==> src/rtl/mux_arb_pkg.sv <==
// Shared constants and helpers for the round-robin stream mux.
// Holds default sizes and the modulo-N pointer step used by the arbiter.
package mux_arb_pkg;

  localparam int MUX_ARB_DEFAULT_N = 4;
  localparam int MUX_ARB_DEFAULT_W = 1;

  function automatic int rr_next(input int idx, input int n);
    return (idx + 1) % n;
  endfunction

endpackage

==> src/rtl/mux_arb_n_rr_arbiter.sv <==
// Round-robin arbiter: owns the priority pointer, grants the first
// requester at or after ptr. Ports: clk, reset_n, req, update -> gnt_*.
module rr_arbiter
  import mux_arb_pkg::*;
#(
  parameter int N = MUX_ARB_DEFAULT_N,
  localparam int SEL_W = $clog2(N)
) (
  input  logic             clk,
  input  logic             reset_n,
  input  logic [N-1:0]     req,
  input  logic             update,
  output logic [N-1:0]     gnt_onehot,
  output logic [SEL_W-1:0] gnt_idx,
  output logic             any_gnt
);

  logic [SEL_W-1:0] ptr_q;
  logic [SEL_W-1:0] ptr_d;

  always_comb begin : search_p
    int idx;
    idx        = 0;
    gnt_onehot = '0;
    gnt_idx    = '0;
    any_gnt    = 1'b0;
    for (int k = 0; k < N; k++) begin
      idx = int'(ptr_q) + k;
      if (idx >= N) idx = idx - N;
      if (!any_gnt && req[idx]) begin
        any_gnt         = 1'b1;
        gnt_idx         = SEL_W'(idx);
        gnt_onehot[idx] = 1'b1;
      end
    end
  end

  always_comb begin
    ptr_d = ptr_q;
    if (update) ptr_d = SEL_W'(rr_next(int'(gnt_idx), N));
  end

  always_ff @(posedge clk or negedge reset_n) begin
    if (!reset_n) ptr_q <= '0;
    else          ptr_q <= ptr_d;
  end

endmodule

==> src/rtl/mux_arb_n.sv <==
// N-channel registered stream mux with round-robin arbitration and
// valid/ready on both sides; out_sel tags the source channel.
// Ports: in_valid/in_data/in_ready, out_valid/out_data/out_sel/out_ready.
// MUX_ARB_FORCE_EN adds force_en/force_sel for a forced grant.
module mux_arb_n
  import mux_arb_pkg::*;
#(
  parameter int N = MUX_ARB_DEFAULT_N,
  parameter int W = MUX_ARB_DEFAULT_W,
  localparam int SEL_W = $clog2(N)
) (
  input  logic             clk,
  input  logic             reset_n,
`ifdef MUX_ARB_FORCE_EN
  input  logic             force_en,
  input  logic [SEL_W-1:0] force_sel,
`endif
  input  logic [N-1:0]     in_valid,
  input  logic [N*W-1:0]   in_data,
  output logic [N-1:0]     in_ready,
  input  logic             out_ready,
  output logic             out_valid,
  output logic [W-1:0]     out_data,
  output logic [SEL_W-1:0] out_sel
);

  logic [N-1:0]     rr_onehot;
  logic [SEL_W-1:0] rr_idx;
  logic             rr_any;
  logic [N-1:0]     gnt_onehot;
  logic [SEL_W-1:0] gnt_idx;
  logic             gnt_any;
  logic             load;
  logic             xfer;
  logic             upd;
  logic [W-1:0]     mux_data;

  logic             out_valid_q, out_valid_d;
  logic [W-1:0]     out_data_q, out_data_d;
  logic [SEL_W-1:0] out_sel_q, out_sel_d;

  rr_arbiter #(.N(N)) u_arb (
    .clk        (clk),
    .reset_n    (reset_n),
    .req        (in_valid),
    .update     (upd),
    .gnt_onehot (rr_onehot),
    .gnt_idx    (rr_idx),
    .any_gnt    (rr_any)
  );

  always_comb begin
    gnt_onehot = rr_onehot;
    gnt_idx    = rr_idx;
    gnt_any    = rr_any;
`ifdef MUX_ARB_FORCE_EN
    // Out-of-range or idle forced channel yields no grant.
    if (force_en) begin
      gnt_onehot = '0;
      for (int i = 0; i < N; i++)
        if (int'(force_sel) == i && in_valid[i])
          gnt_onehot[i] = 1'b1;
      gnt_idx = force_sel;
      gnt_any = |gnt_onehot;
    end
`endif
  end

  always_comb begin
    mux_data = '0;
    for (int i = 0; i < N; i++)
      mux_data = mux_data
               | ({W{gnt_onehot[i]}} & in_data[i*W +: W]);
  end

  assign load = !out_valid_q || out_ready;
  assign xfer = load && gnt_any;

  // Forced grants leave the round-robin order untouched.
  always_comb begin
    upd = xfer;
`ifdef MUX_ARB_FORCE_EN
    if (force_en) upd = 1'b0;
`endif
  end

  assign in_ready = (load && reset_n) ? gnt_onehot : '0;

  always_comb begin
    out_valid_d = out_valid_q;
    out_data_d  = out_data_q;
    out_sel_d   = out_sel_q;
    if (xfer) begin
      out_valid_d = 1'b1;
      out_data_d  = mux_data;
      out_sel_d   = gnt_idx;
    end else if (load) begin
      out_valid_d = 1'b0;
    end
  end

  always_ff @(posedge clk or negedge reset_n) begin
    if (!reset_n) begin
      out_valid_q <= 1'b0;
      out_data_q  <= '0;
      out_sel_q   <= '0;
    end else begin
      out_valid_q <= out_valid_d;
      out_data_q  <= out_data_d;
      out_sel_q   <= out_sel_d;
    end
  end

  assign out_valid = out_valid_q;
  assign out_data  = out_data_q;
  assign out_sel   = out_sel_q;

endmodule

==> config.mk <==
export PLATFORM = asap7
export DESIGN_NAME = mux_arb_n
export DESIGN_NICKNAME = d
export VERILOG_FILES = /design/src/rtl/mux_arb_pkg.sv /design/src/rtl/mux_arb_n_rr_arbiter.sv /design/src/rtl/mux_arb_n.sv
export SDC_FILE = /design/constraint.sdc
export NUM_CORES = 1
export LEC_CHECK = 0
export BUFFER_PORTS_ARGS = -buffer_cell BUFx2_ASAP7_75t_R
export CORE_AREA = 2 2 6.1 6.3
export CORNER = TC
export CTS_CLUSTER_DIAMETER = 25
export DETAILED_ROUTE_END_ITERATION = 8
export DIE_AREA = 0 0 8.1 8.3
export HOLD_SLACK_MARGIN = 8.0
export MAX_ROUTING_LAYER = M5
export PLACE_DENSITY = 0.76
export RECOVER_POWER = 100
export SETUP_SLACK_MARGIN = 20.0
export SLEW_MARGIN = 20
export SYNTH_ARGS = -nofsm -noshare
export SYNTH_HDL_FRONTEND = slang
export SYNTH_SLANG_ARGS = --single-unit
==> constraint.sdc <==
# times in ps, capacitances in fF
create_clock -name clk -period 410 [get_ports clk]
set_clock_uncertainty 10 [all_clocks]
set_input_delay 82 -clock clk [delete_from_list [all_inputs] [get_ports clk]]
set_output_delay 82 -clock clk [all_outputs]
set_load 1 [all_outputs]
==> metrics.txt, run 1 <==
# TYPE chip_impl_metric gauge
chip_impl_metric{name="drv_slew",unit=""} 0
chip_impl_metric{name="cts_htree_levels",unit=""} 1
chip_impl_metric{name="max-clock-path-buffers",unit=""} 2
chip_impl_info{name="clock-root-buffer",value="BUFx2_ASAP7_75t_R"} 1
chip_impl_info{name="critical_path.cell_chain",value="INVx1 -> AO21x1 -> AO221x1 -> NOR2x1 -> BUFx2"} 1
chip_impl_metric{name="drc_errors",unit=""} 0
chip_impl_info{name="timing.critical_path.from_type",value="register"} 1
chip_impl_metric{name="initial_utilization",unit="%"} 48.83
chip_impl_metric{name="finalSetupViolations",unit=""} 0
chip_impl_metric{name="dieWidth",unit="um"} 8.100
chip_impl_metric{name="period_needed",unit="ps"} 345.5
chip_impl_metric{name="min_period_over_period",unit="%"} 84.27
chip_impl_info{name="grt_setup_unrepaired",value="false"} 1
chip_impl_metric{name="gr-total-overflow",unit=""} 0
chip_impl_metric{name="area_growth_syn_to_layout",unit="%"} 27.31
chip_impl_metric{name="first_global_vias",unit=""} 605
chip_impl_metric{name="cellLeakagePower",unit="nW"} 6.704
chip_impl_metric{name="max-vdd-ir-drop",unit="mV"} 1.769
chip_impl_metric{name="die_height",unit="um"} 8.300
chip_impl_metric{name="routed_wirelength",unit="um"} 171
chip_impl_metric{name="clock_latency",unit="ps"} 35
chip_impl_metric{name="maxCapViolCount",unit=""} 0
chip_impl_metric{name="i_o_pins",unit=""} 19
chip_impl_metric{name="post-synth-top-area-fraction",unit="%"} 28.78
chip_impl_metric{name="die_area",unit="sq um"} 67.23
chip_impl_metric{name="drt-pass1-iter-count",unit=""} 2
chip_impl_metric{name="gpl.final_weighted_congestion",unit=""} 0.5434
chip_impl_metric{name="crit_path_max_incr_delay",unit="ps"} 85
chip_impl_metric{name="cts.sink_count",unit=""} 6
chip_impl_info{name="synthTopCellsByArea",value="DFFASRHQNx1_ASAP7_75t_R (29%), AO21x1_ASAP7_75t_R (10%), INVx1_ASAP7_75t_R (7.7%)"} 1
chip_impl_metric{name="cellPowerDensity",unit="nW/um^2"} 6534
chip_impl_info{name="outcome",value="finished, final reports clean"} 1
chip_impl_info{name="netlist.top_cell.by_area",value="DFFASRHQNx1_ASAP7_75t_R"} 1
chip_impl_metric{name="drtAntennaViolNets",unit=""} 0
chip_impl_metric{name="detail_route.wl_per_cell",unit="um"} 1.425
chip_impl_metric{name="ys_warn_count",unit=""} 1
chip_impl_metric{name="via_per_inst",unit=""} 5.475
chip_impl_metric{name="ant_cells",unit=""} 0
chip_impl_metric{name="synth-seq-cells",unit=""} 6
chip_impl_metric{name="drt-initial-drc-count",unit=""} 35
chip_impl_metric{name="timing.critical_path.arrival",unit="ps"} 254
chip_impl_info{name="synth-main-ff-cell",value="DFFASRHQNx1_ASAP7_75t_R"} 1
chip_impl_info{name="worstHoldPathType",value="in -> async"} 1
chip_impl_metric{name="max_slew.worst_pin.slew",unit="ps"} 73.11
chip_impl_metric{name="dp.final_hpwl",unit="um"} 148.6
chip_impl_metric{name="p_total",unit="mW"} 0.06573
chip_impl_metric{name="synth.distinct_cells",unit=""} 22
chip_impl_metric{name="finish.net_count",unit=""} 103
chip_impl_info{name="synth.most_common_cell",value="INVx1_ASAP7_75t_R"} 1
chip_impl_metric{name="cts_repair_resize_count",unit=""} 0
chip_impl_metric{name="multi_input_comb_area",unit="sq um"} 4.505
chip_impl_info{name="cts_tree",value="built"} 1
chip_impl_metric{name="rows",unit=""} 15
chip_impl_info{name="worst_path_max_delay_cell",value="DFFASRHQNx1_ASAP7_75t_R"} 1
chip_impl_metric{name="synth.yosys.seq_area_share",unit="%"} 28.78
chip_impl_info{name="end_kind",value="output port"} 1
chip_impl_info{name="synth.top_cells.by_count",value="INVx1_ASAP7_75t_R (14), AO21x1_ASAP7_75t_R (9), DFFASRHQNx1_ASAP7_75t_R (6), OA21x2_ASAP7_75t_R (6), NOR2x1_ASAP7_75t_R (5)"} 1
chip_impl_metric{name="max_slew_margin",unit="%"} 77.15
chip_impl_metric{name="postSynth.asyncResetShare",unit="%"} 100.0
chip_impl_metric{name="maximum_number_of_pins_on_one_net_before_global_route_repair",unit=""} 12
chip_impl_metric{name="grt_first_pass_wirelength",unit="um"} 285
chip_impl_metric{name="placeableCoreArea",unit="sq um"} 16.18
chip_impl_metric{name="post_cts_setup_repair_buffer_count",unit=""} 0
chip_impl_metric{name="finalHoldViolCount",unit=""} 0
chip_impl_metric{name="final_layout_size_suffix_gt1_share",unit="%"} 42.22
chip_impl_metric{name="path_clk_slew",unit="ps"} 12
chip_impl_metric{name="reg2reg_slack",unit="ps"} 146
chip_impl_metric{name="mappedNetlistArea",unit="sq um"} 7.902
chip_impl_metric{name="sequential_standard_cell_area",unit="sq um"} 2.274
chip_impl_metric{name="layout.cell_area.non_filler",unit="sq um"} 10.06
chip_impl_metric{name="worst-path-max-fanout",unit=""} 10
chip_impl_metric{name="ctsHoldBuffers",unit=""} 0
chip_impl_metric{name="port_buffers",unit=""} 18
chip_impl_metric{name="post_synth_inst_count",unit=""} 68
chip_impl_metric{name="track_usage",unit="%"} 4.245
chip_impl_metric{name="syn-mean-instance-area",unit="sq um"} 0.1162
chip_impl_metric{name="vias",unit=""} 657
chip_impl_metric{name="peak_freq",unit="MHz"} 2894
chip_impl_metric{name="setup_tns",unit="ps"} 0
chip_impl_info{name="critPathKind",value="reg -> out"} 1
chip_impl_metric{name="fillCellCount",unit=""} 110
chip_impl_metric{name="detailed_place.area",unit="sq um"} 9.842
chip_impl_metric{name="cts_buffers",unit=""} 3
chip_impl_metric{name="cp.required",unit="ps"} 318
-- power by group --
part           switching [mW]  internal (mW)  total (mW)
clock network         0.00578        0.00740      0.0132
logic                  0.0133         0.0149      0.0283
registers             0.00479         0.0195      0.0243
total                  0.0239         0.0418      0.0657
-- registers in the layout, indices dropped and copies added, names as in the netlist --
register,flops
u_arb.ptr_q,2
out_valid,1
out_sel,2
out_data,1
-- worst max-delay path: cells and delay by family (launching register included) --
kind,cells,cell delay (ps)
compound gates,2,65
buf+inv,2,55
flops,1,85
simple gates,1,12
-- layout make-up --
class,count,share of cell area [%]
clock buffer,3,2.174
inverter,14,6.087
multi-input combinational,43,44.78
sequential,6,22.61
tap,30,8.696
tie,6,2.609
timing repair buffer,18,13.04
-- cell usage in the layout (no fill, tap or decap) --
cell	Yosys	final
BUFx2_ASAP7_75t_R	0	21
INVx1_ASAP7_75t_R	14	14
AO21x1_ASAP7_75t_R	9	9
OA21x2_ASAP7_75t_R	6	6
DFFASRHQNx1_ASAP7_75t_R	6	6
TIEHIx1_ASAP7_75t_R	1	6
NOR2x1_ASAP7_75t_R	5	5
OR2x2_ASAP7_75t_R	4	4
OAI21x1_ASAP7_75t_R	3	3
NAND2x1_ASAP7_75t_R	2	2
AO221x1_ASAP7_75t_R	2	2
AOI21x1_ASAP7_75t_R	2	2
OA211x2_ASAP7_75t_R	2	2
OA22x2_ASAP7_75t_R	1	1
OR4x2_ASAP7_75t_R	1	1
OA222x2_ASAP7_75t_R	1	1
AOI22x1_ASAP7_75t_R	1	1
AO221x2_ASAP7_75t_R	1	1
AND3x1_ASAP7_75t_R	1	1
AND2x2_ASAP7_75t_R	1	1
AO32x1_ASAP7_75t_R	1	1
-- path summary, 6_finish.rpt --
kind,start,endpoint,cells after the start
max,u_arb.ptr_q[1],in_ready[1],5
min,reset_n,out_data,1
max reg2reg,u_arb.ptr_q[1],out_data,5
min reg2reg,out_sel[0],out_sel[0],1
max in group asynchronous,reset_n,u_arb.ptr_q[1],1
min in group clk,out_sel[0],out_sel[0],1
-- kinds of logic (layout without fill, tap and decap cells) --
group,Yosys count,after routing,share of synthesized area [%]
AOI/OAI and AO/OA,29,29,41.14
buffers and inverters,18,35,13.65
DFF,6,6,28.78
other,1,6,0.5535
and+or+nand+nor,14,14,15.87
-- metrics by stage --
| stage | utilization (%) | instances | hold WS [ps] | worst slack (ps) |
|---|---|---|---|---|
| floorplan | - | 73 | 44.70 | 145.3 |
| global placement | 60.81 | 117 | 46.09 | 101.1 |
| detailed placement | 60.81 | 117 | 46.73 | 99.19 |
| CTS | 62.16 | 120 | 31.75 | 64.12 |
| global route | 62.16 | 120 | 30.54 | 53.47 |
| finish | 62.16 | 120 | 31.45 | 64.50 |
-- per-layer routing --
layer / wire [um] / up-vias / share of wire, % / global-route usage, %
M4: 20 / 9 / 12 / 1.980
M5: 13 / 0 / 7.6 / 1.867
M6: 0 / 0 / 0 / -
M2: 66 / 346 / 39 / 7.024
M7: 0 / - / 0 / -
M3: 71 / 32 / 42 / 5.292
M1: - / 270 / - / -
No activity file was read; power rests on OpenSTA's default activity.
==> run 2, diff against run 1 <==
--- a/config.mk
+++ b/config.mk
@@ -6,14 +6,14 @@
 export NUM_CORES = 1
 export LEC_CHECK = 0
 export BUFFER_PORTS_ARGS = -buffer_cell BUFx2_ASAP7_75t_R
-export CORE_AREA = 2 2 6.1 6.3
+export CORE_MARGIN = 2
+export CORE_UTILIZATION = 45
 export CORNER = TC
 export CTS_CLUSTER_DIAMETER = 25
 export DETAILED_ROUTE_END_ITERATION = 8
-export DIE_AREA = 0 0 8.1 8.3
 export HOLD_SLACK_MARGIN = 8.0
 export MAX_ROUTING_LAYER = M5
-export PLACE_DENSITY = 0.76
+export PLACE_DENSITY = 0.75
 export RECOVER_POWER = 100
 export SETUP_SLACK_MARGIN = 20.0
 export SLEW_MARGIN = 20
==> constraint.sdc (replaced) <==
# times in ps, capacitances in fF
create_clock -name clk -period 310 [get_ports clk]
set_clock_uncertainty 10 [all_clocks]
set_input_delay 62 -clock clk [delete_from_list [all_inputs] [get_ports clk]]
set_output_delay 62 -clock clk [all_outputs]
set_load 1 [all_outputs]
==> run 2 against run 1 <==
Worst setup slack got worse by 45 ps; global-route usage up 0.30 points; design area grew 2.3%; critical path type unchanged; largest power group unchanged.
==> metrics.txt, run 2 (same netlist as run 1, synthesis figures left out) <==
# TYPE chip_impl_metric gauge
chip_impl_info{name="outcome",value="finished, final reports clean"} 1
chip_impl_metric{name="cellLeakagePower",unit="nW"} 7.002
chip_impl_metric{name="gpl.final_weighted_congestion",unit=""} 0.5205
chip_impl_metric{name="place_ws",unit="ps"} 42.05
chip_impl_metric{name="fin_worst_hold_slack",unit="ps"} 11.92
chip_impl_metric{name="via_per_inst",unit=""} 5.639
chip_impl_metric{name="max-vdd-ir-drop",unit="mV"} 2.583
chip_impl_metric{name="fillCellCount",unit=""} 114
chip_impl_metric{name="area_growth_syn_to_layout",unit="%"} 30.26
chip_impl_metric{name="dp.final_hpwl",unit="um"} 151.8
chip_impl_metric{name="max_slew_margin",unit="%"} 81.09
chip_impl_metric{name="maximum_number_of_pins_on_one_net_before_global_route_repair",unit=""} 12
chip_impl_metric{name="detailed_place.area",unit="sq um"} 9.871
chip_impl_metric{name="path_clk_slew",unit="ps"} 12
chip_impl_metric{name="dieWidth",unit="um"} 8.190
chip_impl_metric{name="initial_utilization",unit="%"} 50.94
chip_impl_metric{name="min_period_over_period",unit="%"} 93.79
chip_impl_metric{name="timing.critical_path.arrival",unit="ps"} 219
chip_impl_metric{name="cts.sink_count",unit=""} 6
chip_impl_metric{name="drt-initial-drc-count",unit=""} 22
chip_impl_metric{name="final_layout_size_suffix_gt1_share",unit="%"} 44.68
chip_impl_info{name="critical_path.cell_chain",value="BUFx2 -> AO21x1 -> AO221x1 -> NOR2x1 -> BUFx2"} 1
chip_impl_metric{name="vias",unit=""} 688
chip_impl_metric{name="worst-path-max-fanout",unit=""} 6
chip_impl_metric{name="p_total",unit="mW"} 0.09051
chip_impl_metric{name="layout.cell_area.non_filler",unit="sq um"} 10.29
chip_impl_metric{name="cts_buffers",unit=""} 3
chip_impl_info{name="commonest_cells_after_routing_fill_and_taps_aside",value="BUFx2_ASAP7_75t_R (25), INVx1_ASAP7_75t_R (14), AO21x1_ASAP7_75t_R (9)"} 1
chip_impl_info{name="clock-root-buffer",value="BUFx2_ASAP7_75t_R"} 1
chip_impl_metric{name="drv_slew",unit=""} 0
chip_impl_metric{name="drt-pass1-iter-count",unit=""} 2
chip_impl_metric{name="finish.net_count",unit=""} 107
chip_impl_metric{name="maxCapViolCount",unit=""} 0
chip_impl_metric{name="track_usage",unit="%"} 4.548
chip_impl_info{name="critPathMostFrequentCell",value="BUFx2_ASAP7_75t_R"} 1
chip_impl_metric{name="cts_htree_levels",unit=""} 1
chip_impl_metric{name="routed_wirelength",unit="um"} 183
chip_impl_metric{name="multi_input_comb_area",unit="sq um"} 4.505
chip_impl_metric{name="rows",unit=""} 14
chip_impl_metric{name="finalSetupViolations",unit=""} 0
chip_impl_info{name="end_kind",value="output port"} 1
chip_impl_metric{name="post-route-util",unit="%"} 66.35
chip_impl_metric{name="ant_cells",unit=""} 0
chip_impl_metric{name="period_needed",unit="ps"} 290.8
chip_impl_metric{name="die_area",unit="sq um"} 67.08
chip_impl_metric{name="finalHoldViolCount",unit=""} 0
chip_impl_info{name="timing.critical_path.from_type",value="register"} 1
chip_impl_metric{name="ctsHoldBuffers",unit=""} 0
chip_impl_metric{name="sequential_standard_cell_area",unit="sq um"} 2.274
chip_impl_metric{name="cellPowerDensity",unit="nW/um^2"} 8793
chip_impl_metric{name="detail_route.wl_per_cell",unit="um"} 1.500
chip_impl_info{name="critPathKind",value="reg -> out"} 1
chip_impl_info{name="grt_setup_unrepaired",value="true"} 1
chip_impl_metric{name="drc_errors",unit=""} 0
chip_impl_metric{name="placeableCoreArea",unit="sq um"} 15.51
chip_impl_metric{name="cp.required",unit="ps"} 238
chip_impl_metric{name="post_layout_nonfiller_instances",unit=""} 122
chip_impl_metric{name="crit_path_max_incr_delay",unit="ps"} 62
chip_impl_metric{name="postLayoutSetupSlackWorst",unit="ps"} 19.24
chip_impl_info{name="worstHoldPathType",value="in -> async"} 1
chip_impl_metric{name="place_inst",unit=""} 116
chip_impl_metric{name="setup_tns",unit="ps"} 0
chip_impl_metric{name="peak_freq",unit="MHz"} 3439
chip_impl_metric{name="port_buffers",unit=""} 18
chip_impl_metric{name="max_slew.worst_pin.slew",unit="ps"} 60.52
chip_impl_metric{name="drtAntennaViolNets",unit=""} 0
chip_impl_metric{name="gr-total-overflow",unit=""} 0
chip_impl_metric{name="clock_latency",unit="ps"} 35
chip_impl_metric{name="i_o_pins",unit=""} 19
chip_impl_metric{name="grt_first_pass_wirelength",unit="um"} 298
chip_impl_metric{name="die_height",unit="um"} 8.190
chip_impl_info{name="layout_commonest_cell",value="BUFx2_ASAP7_75t_R"} 1
chip_impl_metric{name="first_global_vias",unit=""} 663
chip_impl_metric{name="max-clock-path-buffers",unit=""} 2
chip_impl_info{name="worst_path_max_delay_cell",value="DFFASRHQNx1_ASAP7_75t_R"} 1
chip_impl_info{name="cts_tree",value="built"} 1
[run 2: worst max-delay path: cells and delay by family, from the launching register on]
family          cells  cell delay, ps
compound gates      2              58
simple gates        1              12
buf+inv             2              51
flops               1              62
[run 2: path summary, 6_finish.rpt]
check | endpoint | from | slack (ps) | depth (start not counted)
worst min-delay path | out_sel[0] | reset_n | 12 | 1
worst max register to register | out_sel[0] | u_arb.ptr_q[1] | 62 | 7
worst max-delay path | in_ready[3] | u_arb.ptr_q[1] | 19 | 5
max in group asynchronous | u_arb.ptr_q[0] | reset_n | 265 | 1
min in group clk | out_sel[0] | out_sel[0] | 46 | 1
worst min register to register | out_sel[0] | out_sel[0] | 46 | 1
[run 2: area by class of cell]
cell class	count	area share [%]
Timing Repair Buffer	22	15.58
Multi-Input combinational cell	43	43.77
Clock buffer	3	2.125
Inverter	14	5.949
Tie cell	6	2.550
Tap cell	28	7.932
Sequential cell	6	22.10
[run 2: power breakdown]
part	internal, mW	total (mW)	switching, mW
Combinational	0.0223	0.0432	0.0209
Sequential	0.0258	0.0299	0.00415
Clock	0.00979	0.0174	0.00759
[run 2: layer usage]
layer  vias up  track usage [%]  wire, um
M1         278                -         -
M2         343            7.384        64
M3          59            5.958        75
M4           8            1.814        27
M5           0            2.142        16
M6           0                -         0
M7           -                -         0
[run 2: repair_timing]
action                                  4_1_cts  5_1_grt
endpoints found under the setup margin        2        4
pin swaps                                     0        3
setup buffers                                 2        1
gates resized for setup                       0        3
==> run 3, diff against run 2 <==
--- a/config.mk
+++ b/config.mk
@@ -6,14 +6,17 @@
 export NUM_CORES = 1
 export LEC_CHECK = 0
 export BUFFER_PORTS_ARGS = -buffer_cell BUFx2_ASAP7_75t_R
+export CELL_PAD_IN_SITES_DETAIL_PLACEMENT = 0
+export CELL_PAD_IN_SITES_GLOBAL_PLACEMENT = 2
 export CORE_MARGIN = 2
-export CORE_UTILIZATION = 45
+export CORE_UTILIZATION = 27
 export CORNER = TC
 export CTS_CLUSTER_DIAMETER = 25
+export CTS_CLUSTER_SIZE = 30
 export DETAILED_ROUTE_END_ITERATION = 8
 export HOLD_SLACK_MARGIN = 8.0
 export MAX_ROUTING_LAYER = M5
-export PLACE_DENSITY = 0.75
+export PLACE_DENSITY_LB_ADDON = 0.1
 export RECOVER_POWER = 100
 export SETUP_SLACK_MARGIN = 20.0
 export SLEW_MARGIN = 20
==> run 3 against run 2 <==
Sequential power hardly changed; maximum frequency up 1.4%; global-route usage fell by 1.1 points; clock-buffer cell count did not move; die area is 32% higher; design area is 3.7% higher; utilization decreased by 27 points; largest cell class unchanged.
==> metrics.txt, run 3 (same netlist as run 1, synthesis figures left out) <==
# TYPE chip_impl_metric gauge
chip_impl_metric{name="grt_first_pass_wirelength",unit="um"} 296
chip_impl_metric{name="port_buffers",unit=""} 18
chip_impl_metric{name="rows",unit=""} 19
chip_impl_info{name="commonest_cells_after_routing_fill_and_taps_aside",value="BUFx2_ASAP7_75t_R (25), INVx1_ASAP7_75t_R (14), AO21x1_ASAP7_75t_R (9)"} 1
chip_impl_metric{name="die_area",unit="sq um"} 88.53
chip_impl_info{name="reg2reg_to",value="out_sel[0]"} 1
chip_impl_metric{name="ctsHoldBuffers",unit=""} 0
chip_impl_metric{name="cellPowerDensity",unit="nW/um^2"} 8539
chip_impl_info{name="cts_tree",value="built"} 1
chip_impl_metric{name="ant_cells",unit=""} 0
chip_impl_metric{name="path_clk_slew",unit="ps"} 12
chip_impl_metric{name="via_per_inst",unit=""} 4.910
chip_impl_info{name="grt_setup_unrepaired",value="true"} 1
chip_impl_info{name="timing.critical_path.from_type",value="register"} 1
chip_impl_metric{name="min_period_over_period",unit="%"} 92.54
chip_impl_metric{name="cellLeakagePower",unit="nW"} 7.133
chip_impl_metric{name="max_slew_margin",unit="%"} 81.68
chip_impl_metric{name="cp.required",unit="ps"} 238
chip_impl_metric{name="gpl.final_weighted_congestion",unit=""} 0.5088
chip_impl_metric{name="cts.sink_count",unit=""} 6
chip_impl_metric{name="dieWidth",unit="um"} 9.409
chip_impl_metric{name="cts_buffers",unit=""} 3
chip_impl_metric{name="cts_htree_levels",unit=""} 1
chip_impl_metric{name="i_o_pins",unit=""} 19
chip_impl_metric{name="drv_slew",unit=""} 0
chip_impl_metric{name="worst-path-max-fanout",unit=""} 6
chip_impl_metric{name="peak_freq",unit="MHz"} 3486
chip_impl_metric{name="max_slew.worst_pin.slew",unit="ps"} 58.64
chip_impl_metric{name="max-clock-path-buffers",unit=""} 2
chip_impl_metric{name="routed_wirelength",unit="um"} 188
chip_impl_metric{name="vias",unit=""} 653
chip_impl_metric{name="drt-pass1-iter-count",unit=""} 2
chip_impl_info{name="startpoint",value="u_arb.ptr_q[1]"} 1
chip_impl_metric{name="p_total",unit="mW"} 0.09113
chip_impl_metric{name="drt-initial-drc-count",unit=""} 29
chip_impl_info{name="critPathKind",value="reg -> out"} 1
chip_impl_metric{name="period_needed",unit="ps"} 286.9
chip_impl_metric{name="finish.net_count",unit=""} 108
chip_impl_metric{name="die_height",unit="um"} 9.409
chip_impl_metric{name="finalSetupViolations",unit=""} 0
chip_impl_metric{name="placeableCoreArea",unit="sq um"} 27.43
chip_impl_info{name="outcome",value="finished, final reports clean"} 1
chip_impl_metric{name="place_ws",unit="ps"} 40.69
chip_impl_metric{name="gr-total-overflow",unit=""} 0
chip_impl_metric{name="drc_errors",unit=""} 0
chip_impl_metric{name="initial_utilization",unit="%"} 28.81
chip_impl_metric{name="dp.final_hpwl",unit="um"} 156.8
chip_impl_metric{name="clock_latency",unit="ps"} 35
chip_impl_info{name="end_kind",value="output port"} 1
chip_impl_metric{name="maximum_number_of_pins_on_one_net_before_global_route_repair",unit=""} 12
chip_impl_metric{name="setup_tns",unit="ps"} 0
chip_impl_metric{name="final_layout_size_suffix_gt1_share",unit="%"} 45.26
chip_impl_info{name="timing.rr.start",value="u_arb.ptr_q[1]"} 1
chip_impl_metric{name="maxCapViolCount",unit=""} 0
chip_impl_metric{name="reg2reg_slack",unit="ps"} 65
chip_impl_info{name="worstHoldPathType",value="in -> async"} 1
chip_impl_info{name="clock-root-buffer",value="BUFx2_ASAP7_75t_R"} 1
chip_impl_metric{name="layout.cell_area.non_filler",unit="sq um"} 10.67
chip_impl_metric{name="detail_route.wl_per_cell",unit="um"} 1.414
chip_impl_metric{name="detailed_place.area",unit="sq um"} 10.16
chip_impl_metric{name="r2r_cells",unit=""} 7
chip_impl_metric{name="area_growth_syn_to_layout",unit="%"} 35.06
chip_impl_info{name="layout_commonest_cell",value="BUFx2_ASAP7_75t_R"} 1
chip_impl_metric{name="timing.critical_path.arrival",unit="ps"} 215
chip_impl_metric{name="drtAntennaViolNets",unit=""} 0
chip_impl_metric{name="max-vdd-ir-drop",unit="mV"} 2.845
chip_impl_metric{name="postLayoutSetupSlackWorst",unit="ps"} 23.13
chip_impl_metric{name="first_global_vias",unit=""} 609
chip_impl_metric{name="finalHoldViolCount",unit=""} 0
chip_impl_metric{name="track_usage",unit="%"} 3.497
run 3: worst max path at each step:
| stage | depth (start not counted) | slack (ps) | to |
|---|---|---|---|
| 4_1_cts | 5 | 22 | in_ready[1] |
| 5_1_grt | 5 | 12 | in_ready[1] |
| 3_5_place_dp | 6 | 41 | in_ready[2] |
| 3_3_place_gp | 6 | 42 | in_ready[2] |
| 2_1_floorplan | 5 | 69 | in_ready[1] |
| 6_report | 5 | 23 | in_ready[3] |
run 3: per-layer routing:
| layer | wire, um | track usage (%) | vias up | part of all wire (%) |
|---|---|---|---|---|
| M2 | 84 | 5.941 | 338 | 45 |
| M3 | 72 | 4.157 | 27 | 38 |
| M7 | 0 | - | - | 0 |
| M4 | 19 | 1.745 | 8 | 10 |
| M5 | 12 | 1.534 | 0 | 6.4 |
| M1 | - | - | 280 | - |
| M6 | 0 | - | 0 | 0 |
run 3: layout make-up:
| cell class | instances | area [sq um] |
|---|---|---|
| tap | 38 | 1.108 |
| fill | 172 | 16.75 |
| timing repair buffer | 23 | 1.691 |
| inverter | 14 | 0.6124 |
| clock buffer | 3 | 0.2187 |
| tie | 6 | 0.2624 |
| multi-input combinational | 43 | 4.505 |
| sequential | 6 | 2.274 |
run 3: through the flow:
| stage | utilization [%] | hold WS, ps | std cells |
|---|---|---|---|
| finish | 38.92 | 12.10 | 133 |
| floorplan | - | 30.84 | 73 |
| detailed placement | 37.05 | 47.14 | 126 |
| CTS | 38.49 | 11.96 | 131 |
| global route | 38.92 | 11.17 | 133 |
| global placement | 37.05 | 46.61 | 126 |
run 3: repair_timing:
item | in CTS | in global routing
setup buffers | 2 | 2
resized for setup | 0 | 3
pin swaps | 0 | 3
setup endpoints to repair | 3 | 4
gates cloned | 0 | 0
run 3: power by group:
part           switching [mW]  total (mW)  leakage (nW)  internal, mW
clock                 0.00759      0.0174         0.205       0.00979
combinational          0.0210      0.0440          5.82        0.0230
sequential            0.00399      0.0298          1.10        0.0258
total                  0.0326      0.0911          7.13        0.0586
run 3: critical path: stages (launching register included):
cell and delay (ps):
DFFASRHQNx1_ASAP7_75t_R 60, BUFx2_ASAP7_75t_R 31, AO21x1_ASAP7_75t_R 23, AO221x1_ASAP7_75t_R 33, NOR2x1_ASAP7_75t_R 12, BUFx2_ASAP7_75t_R 20
